File: src/rtl/aurora_link_controller.sv
// Bring-up and supervision FSM for one 4-lane Aurora core: sequences pma_init/reset_pb,
// qualifies the channel, and retries or recovers. Optional retry limit: AURORA_RETRY_LIMIT_EN.
module aurora_link_controller #(
  parameter int unsigned PMA_INIT_CYCLES   = 256,
  parameter int unsigned RESET_PB_CYCLES   = 128,
  parameter int unsigned UP_TIMEOUT_CYCLES = 1048576,
  parameter int unsigned STABLE_CYCLES     = 1024,
  parameter int unsigned MAX_RETRIES       = 8
) (
  input  logic        clk,
  input  logic        rst,
  input  logic        enable,
  input  logic [12:0] aurora_status,
  output logic        pma_init,
  output logic        reset_pb,
  output logic        link_ready,
  output logic [2:0]  state,
  output logic [31:0] retry_count,
  output logic [31:0] recovery_count,
  output logic        link_failed
);

  localparam logic [2:0] ST_IDLE     = 3'd0;
  localparam logic [2:0] ST_PMA_INIT = 3'd1;
  localparam logic [2:0] ST_RESET_PB = 3'd2;
  localparam logic [2:0] ST_WAIT_UP  = 3'd3;
  localparam logic [2:0] ST_STABLE   = 3'd4;
  localparam logic [2:0] ST_UP       = 3'd5;
  localparam logic [2:0] ST_FAILED   = 3'd6;

  localparam int unsigned MAX_A = (PMA_INIT_CYCLES > RESET_PB_CYCLES) ? PMA_INIT_CYCLES : RESET_PB_CYCLES;
  localparam int unsigned MAX_B = (UP_TIMEOUT_CYCLES > STABLE_CYCLES) ? UP_TIMEOUT_CYCLES : STABLE_CYCLES;
  localparam int unsigned MAX_P = (MAX_A > MAX_B) ? MAX_A : MAX_B;
  localparam int unsigned TW    = $clog2(MAX_P) + 1;
  localparam int unsigned FW    = $clog2(MAX_RETRIES + 1) + 1;

  localparam logic [TW-1:0] PMA_LAST    = TW'(PMA_INIT_CYCLES - 1);
  localparam logic [TW-1:0] RPB_LAST    = TW'(RESET_PB_CYCLES - 1);
  localparam logic [TW-1:0] UP_LAST     = TW'(UP_TIMEOUT_CYCLES - 1);
  localparam logic [TW-1:0] STABLE_LAST = TW'(STABLE_CYCLES - 1);
  localparam logic [FW-1:0] FAIL_MAX    = FW'(MAX_RETRIES);
  localparam logic [FW-1:0] FAIL_LAST   = FW'(MAX_RETRIES - 1);

  logic [2:0]    state_q, state_d;
  logic [TW-1:0] timer_q, timer_d;
  logic [TW-1:0] up_timer_q, up_timer_d;
  logic [FW-1:0] fail_cnt_q, fail_cnt_d;
  logic [31:0]   retry_count_q, retry_count_d;
  logic [31:0]   recovery_count_q, recovery_count_d;
  logic          pma_init_q, pma_init_d;
  logic          reset_pb_q, reset_pb_d;
  logic          link_ready_q, link_ready_d;
  logic          link_failed_q, link_failed_d;

  logic good;
  logic timeout;
  logic retry_limit_hit;
  logic unused_status;

  assign good    = aurora_status[12] & aurora_status[8] & ~aurora_status[9] & ~aurora_status[10];
  assign timeout = (up_timer_q >= UP_LAST);
  assign unused_status = ^{aurora_status[11], aurora_status[7:0]};

`ifdef AURORA_RETRY_LIMIT_EN
  assign retry_limit_hit = (fail_cnt_q >= FAIL_LAST);
`else
  assign retry_limit_hit = 1'b0;
`endif

  function automatic logic [31:0] sat_inc(input logic [31:0] v);
    return (v == 32'hFFFF_FFFF) ? v : v + 32'd1;
  endfunction

  always_comb begin
    // NOTE: every always_comb output gets a default first so no path leaves it unassigned (no latch).
    state_d          = state_q;
    timer_d          = '0;
    up_timer_d       = up_timer_q;
    fail_cnt_d       = fail_cnt_q;
    retry_count_d    = retry_count_q;
    recovery_count_d = recovery_count_q;

    if (!enable) begin
      // Disable overrides every transition; a new session starts with a clean failure streak.
      state_d    = ST_IDLE;
      fail_cnt_d = '0;
    end else begin
      unique case (state_q)
        ST_IDLE: state_d = ST_PMA_INIT;

        ST_PMA_INIT: begin
          if (timer_q == PMA_LAST) state_d = ST_RESET_PB;
          else                     timer_d = timer_q + 1'b1;
        end

        ST_RESET_PB: begin
          if (timer_q == RPB_LAST) begin
            state_d    = ST_WAIT_UP;
            up_timer_d = '0;
          end else begin
            timer_d = timer_q + 1'b1;
          end
        end

        ST_WAIT_UP, ST_STABLE: begin
          up_timer_d = up_timer_q + 1'b1;
          if (state_q == ST_WAIT_UP && good) begin
            state_d = ST_STABLE;
          end else if (state_q == ST_STABLE && good && timer_q == STABLE_LAST) begin
            state_d    = ST_UP;
            fail_cnt_d = '0;
          end else if (timeout) begin
            // Timeout beats a good-drop in STABLE so the up-timer can never run past its limit.
            retry_count_d = sat_inc(retry_count_q);
            fail_cnt_d    = (fail_cnt_q == FAIL_MAX) ? fail_cnt_q : fail_cnt_q + 1'b1;
            state_d       = retry_limit_hit ? ST_FAILED : ST_PMA_INIT;
          end else if (state_q == ST_STABLE && !good) begin
            state_d = ST_WAIT_UP;
          end else if (state_q == ST_STABLE) begin
            timer_d = timer_q + 1'b1;
          end
        end

        ST_UP: begin
          if (!good) begin
            recovery_count_d = sat_inc(recovery_count_q);
            state_d          = ST_PMA_INIT;
          end
        end

        ST_FAILED: state_d = ST_FAILED;

        default: state_d = ST_IDLE;
      endcase
    end

    // Outputs are registered versions of what the next state demands.
    pma_init_d   = (state_d == ST_IDLE) || (state_d == ST_PMA_INIT) || (state_d == ST_FAILED);
    reset_pb_d   = pma_init_d || (state_d == ST_RESET_PB);
    link_ready_d = (state_d == ST_UP);
`ifdef AURORA_RETRY_LIMIT_EN
    link_failed_d = (state_d == ST_FAILED);
`else
    link_failed_d = 1'b0;
`endif
  end

  // NOTE: sequential state uses non-blocking assignments so all flops update from pre-edge values.
  always_ff @(posedge clk or posedge rst) begin
    if (rst) begin
      state_q          <= ST_IDLE;
      timer_q          <= '0;
      up_timer_q       <= '0;
      fail_cnt_q       <= '0;
      retry_count_q    <= '0;
      recovery_count_q <= '0;
      pma_init_q       <= 1'b1;
      reset_pb_q       <= 1'b1;
      link_ready_q     <= 1'b0;
      link_failed_q    <= 1'b0;
    end else begin
      state_q          <= state_d;
      timer_q          <= timer_d;
      up_timer_q       <= up_timer_d;
      fail_cnt_q       <= fail_cnt_d;
      retry_count_q    <= retry_count_d;
      recovery_count_q <= recovery_count_d;
      pma_init_q       <= pma_init_d;
      reset_pb_q       <= reset_pb_d;
      link_ready_q     <= link_ready_d;
      link_failed_q    <= link_failed_d;
    end
  end

  assign state          = state_q;
  assign pma_init       = pma_init_q;
  assign reset_pb       = reset_pb_q;
  assign link_ready     = link_ready_q;
  assign link_failed    = link_failed_q;
  assign retry_count    = retry_count_q;
  assign recovery_count = recovery_count_q;

endmodule

File: config.mk
export PLATFORM = ihp-sg13g2
export DESIGN_NAME = aurora_link_controller
export DESIGN_NICKNAME = d
export VERILOG_FILES = /design/src/rtl/aurora_link_controller.sv
export SDC_FILE = /design/constraint.sdc
export NUM_CORES = 1
export LEC_CHECK = 0
export CORE_UTILIZATION = 50
export DETAILED_ROUTE_END_ITERATION = 8
export DONT_BUFFER_PORTS = 1
export PLACE_DENSITY = 0.76
export SYNTH_ARGS = -nofsm -noshare
export SYNTH_HDL_FRONTEND = slang
export SYNTH_SLANG_ARGS = --single-unit
File: constraint.sdc
create_clock -name clk -period 2.3 [get_ports clk]
set_input_delay 0.345 -clock clk [delete_from_list [all_inputs] [get_ports clk]]
set_output_delay 0.345 -clock clk [all_outputs]
set_load 0.1 [all_outputs]
**Word level (Yosys, flattened, before mapping)**

Cells that the tools add are included.
Widths: inputs -> output; s select.

- Register bits: 112
- Bits of input ports: 16
- Output and inout port bits: 71

- Add/subtract/negate cells: 4
- $lt $le $gt $ge: 1
- Eq/ne operators: 16
- Multiplexer cells: 20
- Bitwise gates (word level): 10
- Reductions and logical operators: 15

Operators by type and width:

| operator | number |
|---|---|
| $mux 21 | 9 |
| $add 32x1->32 const B | 2 |
| $eq 32x32->1 const B | 2 |
| $pmux 21 s3 | 1 |
| $add 21x1->21 const B | 2 |
| $pmux 21 s2 | 1 |
| $mux 3 | 8 |
| $eq 21x10->1 const B | 1 |
| $eq 21x7->1 const B | 1 |
| $eq 21x8->1 const B | 1 |
| $ge 21x20->1 const B | 1 |
| $pmux 3 s6 | 1 |
| $eq 3x3->1 const B | 5 |
| $eq 3x2->1 const B | 3 |
| $not 1->1 | 7 |
| $eq 3x1->1 const B | 2 |
| $logic_not 3->1 | 2 |
| $reduce_and 6->1 | 1 |
| $logic_and 1x1->1 | 4 |
| $reduce_and 4->1 | 1 |
| $and 1x1->1 | 3 |
| $logic_or 1x1->1 | 3 |
| $reduce_and 3->1 | 1 |
| $ne 2x2->1 const B | 1 |
| other kinds (3) | 3 |

**Longest topological paths before layout**

Gate-level depths: netlist of run 1.

- Depth in word-level cells: 15
- Depth in mapped cells: 11
- Depth with buffers taken out: 6

**Worst setup path after synthesis of run 1**

Ideal clock, no wire load.

- Kind: reg-to-output
- Start point: reg retry_count_q[26], in the netlist retry_count[26]
- End point: out retry_count[26]
- Arrival: 0.473 ns
- Required time: 1.955 ns
- Setup slack: 1.482 ns
- Stages on the path, launching flop included: 1
- Buffers on the path: 0
- Path through: dfrbpq_1

RTL lines:

| element | RTL line | text |
|---|---|---|
| start: declaration | 48 | `logic [31:0] retry_count_q, retry_count_d;` |
| start signal: assignment | 166 | `retry_count_q <= retry_count_d;` |
| end: declaration | 18 | `output logic [31:0] retry_count,` |

No word-level cell between the ends.

==> results.toml, run 1 <==
[run_status]
status = "finished, violations left"
violations = "fanout limit"

[timing]
clock_skew_ns = 0.01363
period_share_pct = 87.20
drv_fanout = 1
hold_viol = 0
setup-tns-final_ns = 0
final-setup-viol-count = 0
fmax_ghz = 0.4986
report.final.slew_viol_count = 0
max_slew_margin_pct = 76.40
period_minus_slack_ns = 2.006
tightest_slew_ns = 0.5917
rsz0062_at_grt = "no"

[finish]
nets = 693
fillCellCount = 1000
area_growth_pct = 11.19
drive_above_1_share_pct = 4.741
diodes = 0

[setup_path]
reg2reg_to = "recovery_count[22]$_DFFE_PP0P_"
cp_slowest_cell = "nor4_1"
cp-start-kind = "register"
r2r_start = "recovery_count[2]$_DFFE_PP0P_"
path_class = "register to register"
crit_path_max_incr_delay_ns = 0.43
crit_path_cell_trace = "nand4_1 > buf_1 > nor4_1 > nand4_1 > nor4_1 > buf_2 > nand4_1 > xnor2_1"
worstRegToRegCells = 8
worstPathRequired_ns = 2.46
crit_fanout = 6
critical_path_arrival_ns = 2.17
crit_top_cell = "nand4_1"
end_kind = "register"
rrSetupSlack_ns = 0.29

[logic_synthesis]
ys_warn_count = 1
syn_area_um2 = 10490
synth_fp_nets = 603
ys_seq_elements = 112
seq_area_frac_synth_pct = 52.32
ys_top_cells_by_area = "dfrbpq_1, xnor2_1, xor2_1"
yosysTopAreaCellShare_pct = 52.32
ys_types = 33
synth-main-ff-cell = "dfrbpq_1"
syn_avg_cell_area_um2 = 17.87
yosysTopAreaCell = "dfrbpq_1"
netlist_instances = 587

[drt]
vias = 4541
vias_per_cell = 6.727
dr.pass1.iters = 4
drcViolationCount = 0
wire_per_inst_um = 27.20
drtIter0Drc = 285
wl_um = 18360
ant_nets = 0

[hold_path]
min_path_type = "primary input to register"
min_to = "timer_q[8]$_DFF_PP0_"
whs_path_depth = 2
worstHoldStart = "enable"

[clock_network]
path_clk_slew_ns = 0.03
postCtsSetupRepairBufs = 0
ctsResizeCount = 0
cts_tree = "done"
cts_buffers = 17
root_buffer = "buf_8"
ctsHoldBuffers = 0
clock_path_buffers = 2
clock_latency_ns = 0.30
ctsHtreeMaxLevel = 4
cts_sinks = 112

[place]
dpl.hpwl_um = 13840
routabilityCongestion = 0.4799
port_buffers = 0

[floorplanning]
core_um2 = 20210
start_util_pct = 51.90
dieArea_um2 = 32340
tap_cells = 0
rows = 37
pin_count = 87
die_h_um = 179.8
die_w_um = 179.8

[pwr]
ir_worst_vdd_mv = 3.768
power.density_nw_per_um2 = 373.7
p_leak_nw = 607.6
finalPower_mw = 4.358

[grt]
grt_max_degree = 17
grt_pass1_vias = 4587
gr-total-overflow = 0
antenna_found_initial = 0
groute.usage.overall_pct = 7.726
grt_pass1_wl_um = 29490

[job]
maxCapViolations = 0
## placed cells by master, fill, tap and decap left out, types with 11 or more instances in the layout
master / synthesis / final
o21ai_1: 16 / 16
nand3_1: 44 / 44
dfrbpq_1: 112 / 112
nand2_1: 39 / 39
nor2_1: 53 / 53
nor3_1: 18 / 18
nor4_2: 11 / 11
and2_1: 20 / 20
and4_1: 13 / 13
inv_1: 27 / 26
xnor2_1: 45 / 45
xor2_1: 44 / 44
nor4_1: 18 / 18
buf_16: 1 / 16
nand4_1: 34 / 34
buf_1: 19 / 104
a21oi_1: 14 / 14
## critical path: cells and delay by family (launching register included)
family        cells  cell delay, ns
flops             1            0.19
buf+inv           2            0.36
simple gates      5            1.19
xor+xnor          1            0.13
## kinds of logic (layout without fill, tap and decap cells)
logic type	count (synthesis)	count (layout)	synth area share (%)
DFF	112	112	52.32
and+or+nand+nor	278	278	25.95
AOI/OAI and AO/OA	42	42	4.083
xor gates and xnor gates	89	89	12.32
muxes	3	3	0.5190
buffers and inverters	62	150	4.741
other	1	1	0.06920
## worst max path at each step
stage                     slack (ns)                             end  depth (start not counted)                           from
after global placement          0.43  recovery_count[22]$_DFFE_PP0P_                          8  recovery_count[3]$_DFFE_PP0P_
after detailed placement        0.35  recovery_count[22]$_DFFE_PP0P_                          8  recovery_count[3]$_DFFE_PP0P_
after global routing            0.08  recovery_count[22]$_DFFE_PP0P_                          8  recovery_count[3]$_DFFE_PP0P_
after floorplan                 0.43  recovery_count[22]$_DFFE_PP0P_                          8  recovery_count[1]$_DFFE_PP0P_
after CTS                       0.34  recovery_count[22]$_DFFE_PP0P_                          8  recovery_count[3]$_DFFE_PP0P_
final                           0.29  recovery_count[22]$_DFFE_PP0P_                          8  recovery_count[2]$_DFFE_PP0P_
## layout make-up
| type | instances | area (um2) | area share (%) |
|---|---|---|---|
| flip-flops and latches | 112 | 5487 | 47.05 |
| repair buffers | 106 | 772.9 | 6.628 |
| multi-input cells | 412 | 4496 | 38.56 |
| inverters | 27 | 148.8 | 1.276 |
| clock buffers | 17 | 749.3 | 6.426 |
| tie cells | 1 | 7.258 | 0.06224 |
## Yosys cell counts, drive strengths merged, types with 15 or more instances
| cell type | n |
|---|---|
| buf | 35 |
| o21ai | 16 |
| a21oi | 15 |
| nor3 | 18 |
| nand3 | 44 |
| and2 | 20 |
| nor4 | 29 |
| xor2 | 44 |
| inv | 27 |
| nand4 | 34 |
| nor2 | 53 |
| dfrbpq | 112 |
| nand2 | 39 |
| xnor2 | 45 |
## layer usage
metal   track usage (%)  vias up  wire [um]
Metal1                -     2288          -
Metal2            20.83     2133      10470
Metal3            10.88      118       7249
Metal4           0.2936        2        612
Metal5                0        -         24
## through the flow
step / hold slack [ns] / instances / setup slack [ns] / util, % / area [um2]
2_1_floorplan: 0.2830 / 587 / 0.4276 / - / 10490
3_3_place_gp: 0.3054 / 658 / 0.4252 / 54.00 / 10910
3_5_place_dp: 0.3116 / 658 / 0.3524 / 54.00 / 10910
4_1_cts: 0.1423 / 675 / 0.3426 / 57.71 / 11660
5_1_grt: 0.1431 / 675 / 0.07871 / 57.71 / 11660
6_report: 0.1465 / 675 / 0.2945 / 57.71 / 11660
## state kept, by name, indices dropped and copies added, names as in the netlist
signal          count
link_ready          1
pma_init            1
recovery_count     32
reset_pb            1
retry_count        32
state               3
timer_q            21
up_timer_q         21
## where the power goes
part           internal, mW  switching (mW)
combinational        0.0238           0.127
sequential             2.63          0.0113
clock                  1.04           0.525
total                  3.69           0.663
No activity file was read; power rests on OpenSTA's default activity.
==> run 2, diff against run 1 <==
CELL_PAD_IN_SITES_DETAIL_PLACEMENT = 0   (was not set)
CELL_PAD_IN_SITES_GLOBAL_PLACEMENT = 2   (was not set)
CORE_UTILIZATION = 38   (was 50)
PLACE_DENSITY = 0.83   (was 0.76)
REMOVE_ABC_BUFFERS = 1   (was not set)
==> run 2 against run 1 <==
Cell count grew 0.30%; via count down 5.9%; the run still ends with fanout limit unresolved; die area up 25%; setup slack got worse by 0.0077 ns; first-iteration DRC count decreased by 49%.
==> results.toml, run 2 (synthesized netlist as in run 1, its figures left out) <==
[clock_network]
postCtsSetupRepairBufs = 0
clock_latency_ns = 0.30
cts_sinks = 112
cts_tree = "done"
ctsHtreeMaxLevel = 4
ctsResizeCount = 0
root_buffer = "buf_8"
ctsHoldBuffers = 0
path_clk_slew_ns = 0.03
clock_path_buffers = 2
cts_buffers = 17

[hold_path]
whs_path_depth = 2
min_to = "timer_q[8]$_DFF_PP0_"
min_path_type = "primary input to register"
worstHoldStart = "enable"

[floorplanning]
die_h_um = 201.1
dieArea_um2 = 40450
die_w_um = 201.1
pin_count = 87
rows = 43
tap_cells = 0
start_util_pct = 38.96
core_um2 = 26920

[finish]
utilization_pct = 43.37
final_cell_mix = "dfrbpq_1, buf_1, nor2_1"
diodes = 0
drive_above_1_share_pct = 4.579
mostFrequentLayoutCell = "dfrbpq_1"
nets = 695
stdcell_count = 677
fillCellCount = 1589
area_growth_pct = 11.31

[setup_path]
rrSetupSlack_ns = 0.29
crit_fanout = 8
worstRegToRegCells = 8
cp-start-kind = "register"
cp-startpoint = "timer_q[18]$_DFF_PP0_"
worstPathRequired_ns = 2.48
end_kind = "register"
critical_path_arrival_ns = 2.20
reg2reg_to = "up_timer_q[3]$_DFFE_PP0P_"
path_class = "register to register"
r2r_start = "timer_q[18]$_DFF_PP0_"

[drt]
vias = 4271
drtIter0Drc = 146
ant_nets = 0
wire_per_inst_um = 27.03
wl_metal3_um = 7907
wl_metal2_um = 10240
dr.pass1.iters = 4
vias_per_cell = 6.309
drcViolationCount = 0
route.metal4.wl_um = 153
wl_um = 18300

[pwr]
p_leak_nw = 1012
finalPower_mw = 4.370
power.density_nw_per_um2 = 374.4
ir_worst_vdd_mv = 8.503

[timing]
hold_viol = 0
fmax_ghz = 0.4967
drv_fanout = 1
max_slew_margin_pct = 77.25
final-setup-viol-count = 0
tightest_slew_ns = 0.5704
rsz0062_at_grt = "no"
period_share_pct = 87.53
report.final.slew_viol_count = 0
worst_slack_ns = 0.2867
setup-tns-final_ns = 0
period_minus_slack_ns = 2.013
clock_skew_ns = 0.01134

[grt]
antenna_found_initial = 0
grt_pass1_wl_um = 28980
gr-total-overflow = 0
grt_max_degree = 17
grt_pass1_vias = 4479
groute.usage.overall_pct = 6.100

[run_status]
violations = "fanout limit"
status = "finished, violations left"

[place]
port_buffers = 0
placed_cells = 660
dpl.hpwl_um = 14450
place_worst_setup_slack_ns = 0.3209
routabilityCongestion = 0.4412

[job]
maxCapViolations = 0
run 2: cell types whose count changed in the layout (fill, tap and decap cells not counted), sizes merged:
cell	change
buf	+2
run 2: area by class of cell:
| class | count | area (um2) | area share [%] |
|---|---|---|---|
| Tie cell | 1 | 7.258 | 0.06217 |
| Clock buffer | 17 | 749.3 | 6.419 |
| Inverter | 27 | 147.0 | 1.259 |
| Multi-Input combinational cell | 412 | 4496 | 38.51 |
| Sequential cell | 112 | 5487 | 47.00 |
| Timing Repair Buffer | 108 | 787.5 | 6.745 |
run 2: stage by stage:
stage	hold WS (ns)	area [um2]
final	0.1418	11670
after global routing	0.1470	11670
after CTS	0.1321	11670
after detailed placement	0.3141	10920
after global placement	0.3023	10920
after floorplan	0.2830	10140
run 2: worst max-delay path by stage:
stage | cells after the start | end
2_1_floorplan | 1 | link_ready$_DFF_PP0_
3_3_place_gp | 7 | retry_count[5]$_DFFE_PP0P_
3_5_place_dp | 7 | retry_count[5]$_DFFE_PP0P_
4_1_cts | 8 | up_timer_q[3]$_DFFE_PP0P_
5_1_grt | 7 | retry_count[8]$_DFFE_PP0P_
6_report | 8 | up_timer_q[3]$_DFFE_PP0P_
run 2: per-layer routing:
metal / vias up / track usage [%] / share of wire [%]
Metal4: 0 / 0 / 0.84
Metal5: - / 0 / 0
Metal3: 29 / 9.469 / 43
Metal2: 1950 / 15.55 / 56
Metal1: 2292 / - / -
run 2: worst max-delay path, stage by stage (launching register included):
cell	delay, ns
dfrbpq_1	0.21
nor4_1	0.34
nand4_1	0.29
o21ai_1	0.32
buf_1	0.20
buf_1	0.19
nand4_1	0.17
xor2_1	0.13
nor2_1	0.06
run 2: where the power goes:
part | internal (mW) | switching, mW
clock network | 1.04 | 0.537
registers | 2.63 | 0.0111
logic | 0.0242 | 0.127
total | 3.70 | 0.674
==> run 3, diff against run 2 <==
CORE_UTILIZATION = 39   (was 38)
CTS_BUF_LIST = sg13g2_buf_4   (was not set)
PLACE_DENSITY = 0.85   (was 0.83)
==> run 3 against run 2 <==
Clock skew shrank 0.0013 ns; sequential share of layout area grew 2.1 points; die area decreased by 2.1%; non-clock buffer count increased by 1; utilization shrank 1.3 points; count of clock-buffer cells in the layout unchanged; critical endpoint unchanged; global-route usage is 0.095 points higher; the run still ends with fanout limit unresolved; first-iteration DRC count increased by 40%; sequential power is essentially flat; critical path type unchanged; maximum frequency increased by 6.2%; largest power group unchanged.
==> results.toml, run 3 (synthesized netlist as in run 1, its figures left out) <==
[grt]
antenna_found_initial = 0
groute.usage.overall_pct = 6.195
grt_max_degree = 17
grt_pass1_vias = 4421
gr-total-overflow = 0
grt_pass1_wl_um = 28790

[drt]
vias_per_cell = 6.453
drtIter0Drc = 204
ant_nets = 0
wl_um = 18150
wl_metal2_um = 9831
vias = 4375
drcViolationCount = 0
wl_metal3_um = 8030
top_layer = "Metal5"
dr.pass1.iters = 4
route.metal4.wl_um = 239
wire_per_inst_um = 26.77

[setup_path]
cp-start-kind = "register"
crit_path_cell_trace = "nor4_1 > nand4_1 > o21ai_1 > buf_1 > nand4_1 > xor2_1 > nor2_1"
rrSetupSlack_ns = 0.40
crit_fanout = 8
reg2reg_to = "up_timer_q[3]$_DFFE_PP0P_"
critical_path_arrival_ns = 2.07
worstPathRequired_ns = 2.48
path_class = "register to register"
r2r_start = "timer_q[18]$_DFF_PP0_"
crit_path_end = "up_timer_q[3]$_DFFE_PP0P_"
cp-startpoint = "timer_q[18]$_DFF_PP0_"
cp_slowest_cell = "o21ai_1"
crit_path_max_incr_delay_ns = 0.39
end_kind = "register"
crit_top_cell = "nand4_1"
worstRegToRegCells = 7

[pwr]
ir_worst_vdd_mv = 3.871
p_seq_share_pct = 76.2
p_int_mw = 2.911
netSwitchingFraction_pct = 15.53
finalPower_mw = 3.448
p_leak_nw = 1005
power.switching_mw = 0.5355
combPwrFrac_pct = 4.4
clkPwrFrac_pct = 19.4
power.density_nw_per_um2 = 308.3

[finish]
diodes = 0
utilization_pct = 42.04
finalInstanceArea_um2 = 11180
drive_above_1_share_pct = 5.015
nets = 696
mostFrequentLayoutCell = "dfrbpq_1"
stdcell_count = 678
area_growth_pct = 6.644
final_cell_mix = "dfrbpq_1, buf_1, nor2_1"

[floorplanning]
tap_cells = 0
rows = 43
core_um2 = 26600
die_h_um = 199.0
start_util_pct = 39.42
die_w_um = 199.0
pin_count = 87
dieArea_um2 = 39590

[timing]
fmax_ghz = 0.5277
clock_skew_ns = 0.009994
period_minus_slack_ns = 1.895
rsz0062_at_grt = "no"
worst_slack_ns = 0.4050
hold_viol = 0
report.final.slew_viol_count = 0
drv_fanout = 1
tightest_slew_ns = 0.5822
period_share_pct = 82.39
setup-tns-final_ns = 0
max_slew_margin_pct = 76.78
final-setup-viol-count = 0
whs_ns = 0.1372

[clock_network]
cts_sinks = 112
root_buffer = "buf_4"
ctsHoldBuffers = 0
path_clk_slew_ns = 0.06
clock_latency_ns = 0.30
ctsResizeCount = 0
cts_buffers = 17
clock_path_buffers = 2
postCtsSetupRepairBufs = 0
cts_tree = "done"
ctsHtreeMaxLevel = 4

[job]
maxCapViolations = 0

[place]
routabilityCongestion = 0.4460
port_buffers = 0
placed_cells = 661
place_area_um2 = 10940
dpl.hpwl_um = 14290
place_worst_setup_slack_ns = 0.3621

[run_status]
violations = "fanout limit"
status = "finished, violations left"

[hold_path]
min_path_type = "primary input to register"
run 3: how the worst min path moves through the flow:
stage	startpoint	endpoint	depth (start not counted)
6_report	enable	timer_q[8]$_DFF_PP0_	2
5_1_grt	enable	timer_q[8]$_DFF_PP0_	2
4_1_cts	enable	timer_q[8]$_DFF_PP0_	2
3_5_place_dp	up_timer_q[11]$_DFFE_PP0P_	up_timer_q[11]$_DFFE_PP0P_	2
3_3_place_gp	up_timer_q[19]$_DFFE_PP0P_	up_timer_q[19]$_DFFE_PP0P_	1
2_1_floorplan	up_timer_q[19]$_DFFE_PP0P_	up_timer_q[19]$_DFFE_PP0P_	1
run 3: critical path: cells and delay by family (launching register included):
| kind | cells | cell delay (ns) |
|---|---|---|
| AO/OA/AOI/OAI | 1 | 0.39 |
| XOR/XNOR | 1 | 0.13 |
| buffers and inverters | 1 | 0.21 |
| AND/OR/NAND/NOR | 4 | 0.82 |
| flip-flops | 1 | 0.22 |
run 3: routing by layer:
metal,GRT usage [%],vias up
Metal5,0,-
Metal4,0,11
Metal3,9.691,58
Metal2,15.70,2012
Metal1,-,2294
run 3: cell type report:
type                    instances  area, um2
clock buffers                  17      246.8
fillers                      1616      15420
inverters                      27      147.0
multi-input cells             412       4496
flip-flops and latches        112       5487
tie cells                       1      7.258
repair buffers                109      800.2
run 3: power by group through the flow:
stage	clock network [mW]	registers, mW	logic, mW
after floorplan	0	2.74	0.0484
after global placement	0	2.66	0.151
after detailed placement	0	2.66	0.154
after CTS	0.696	2.62	0.155
after global routing	0.757	2.62	0.164
final	0.669	2.63	0.152
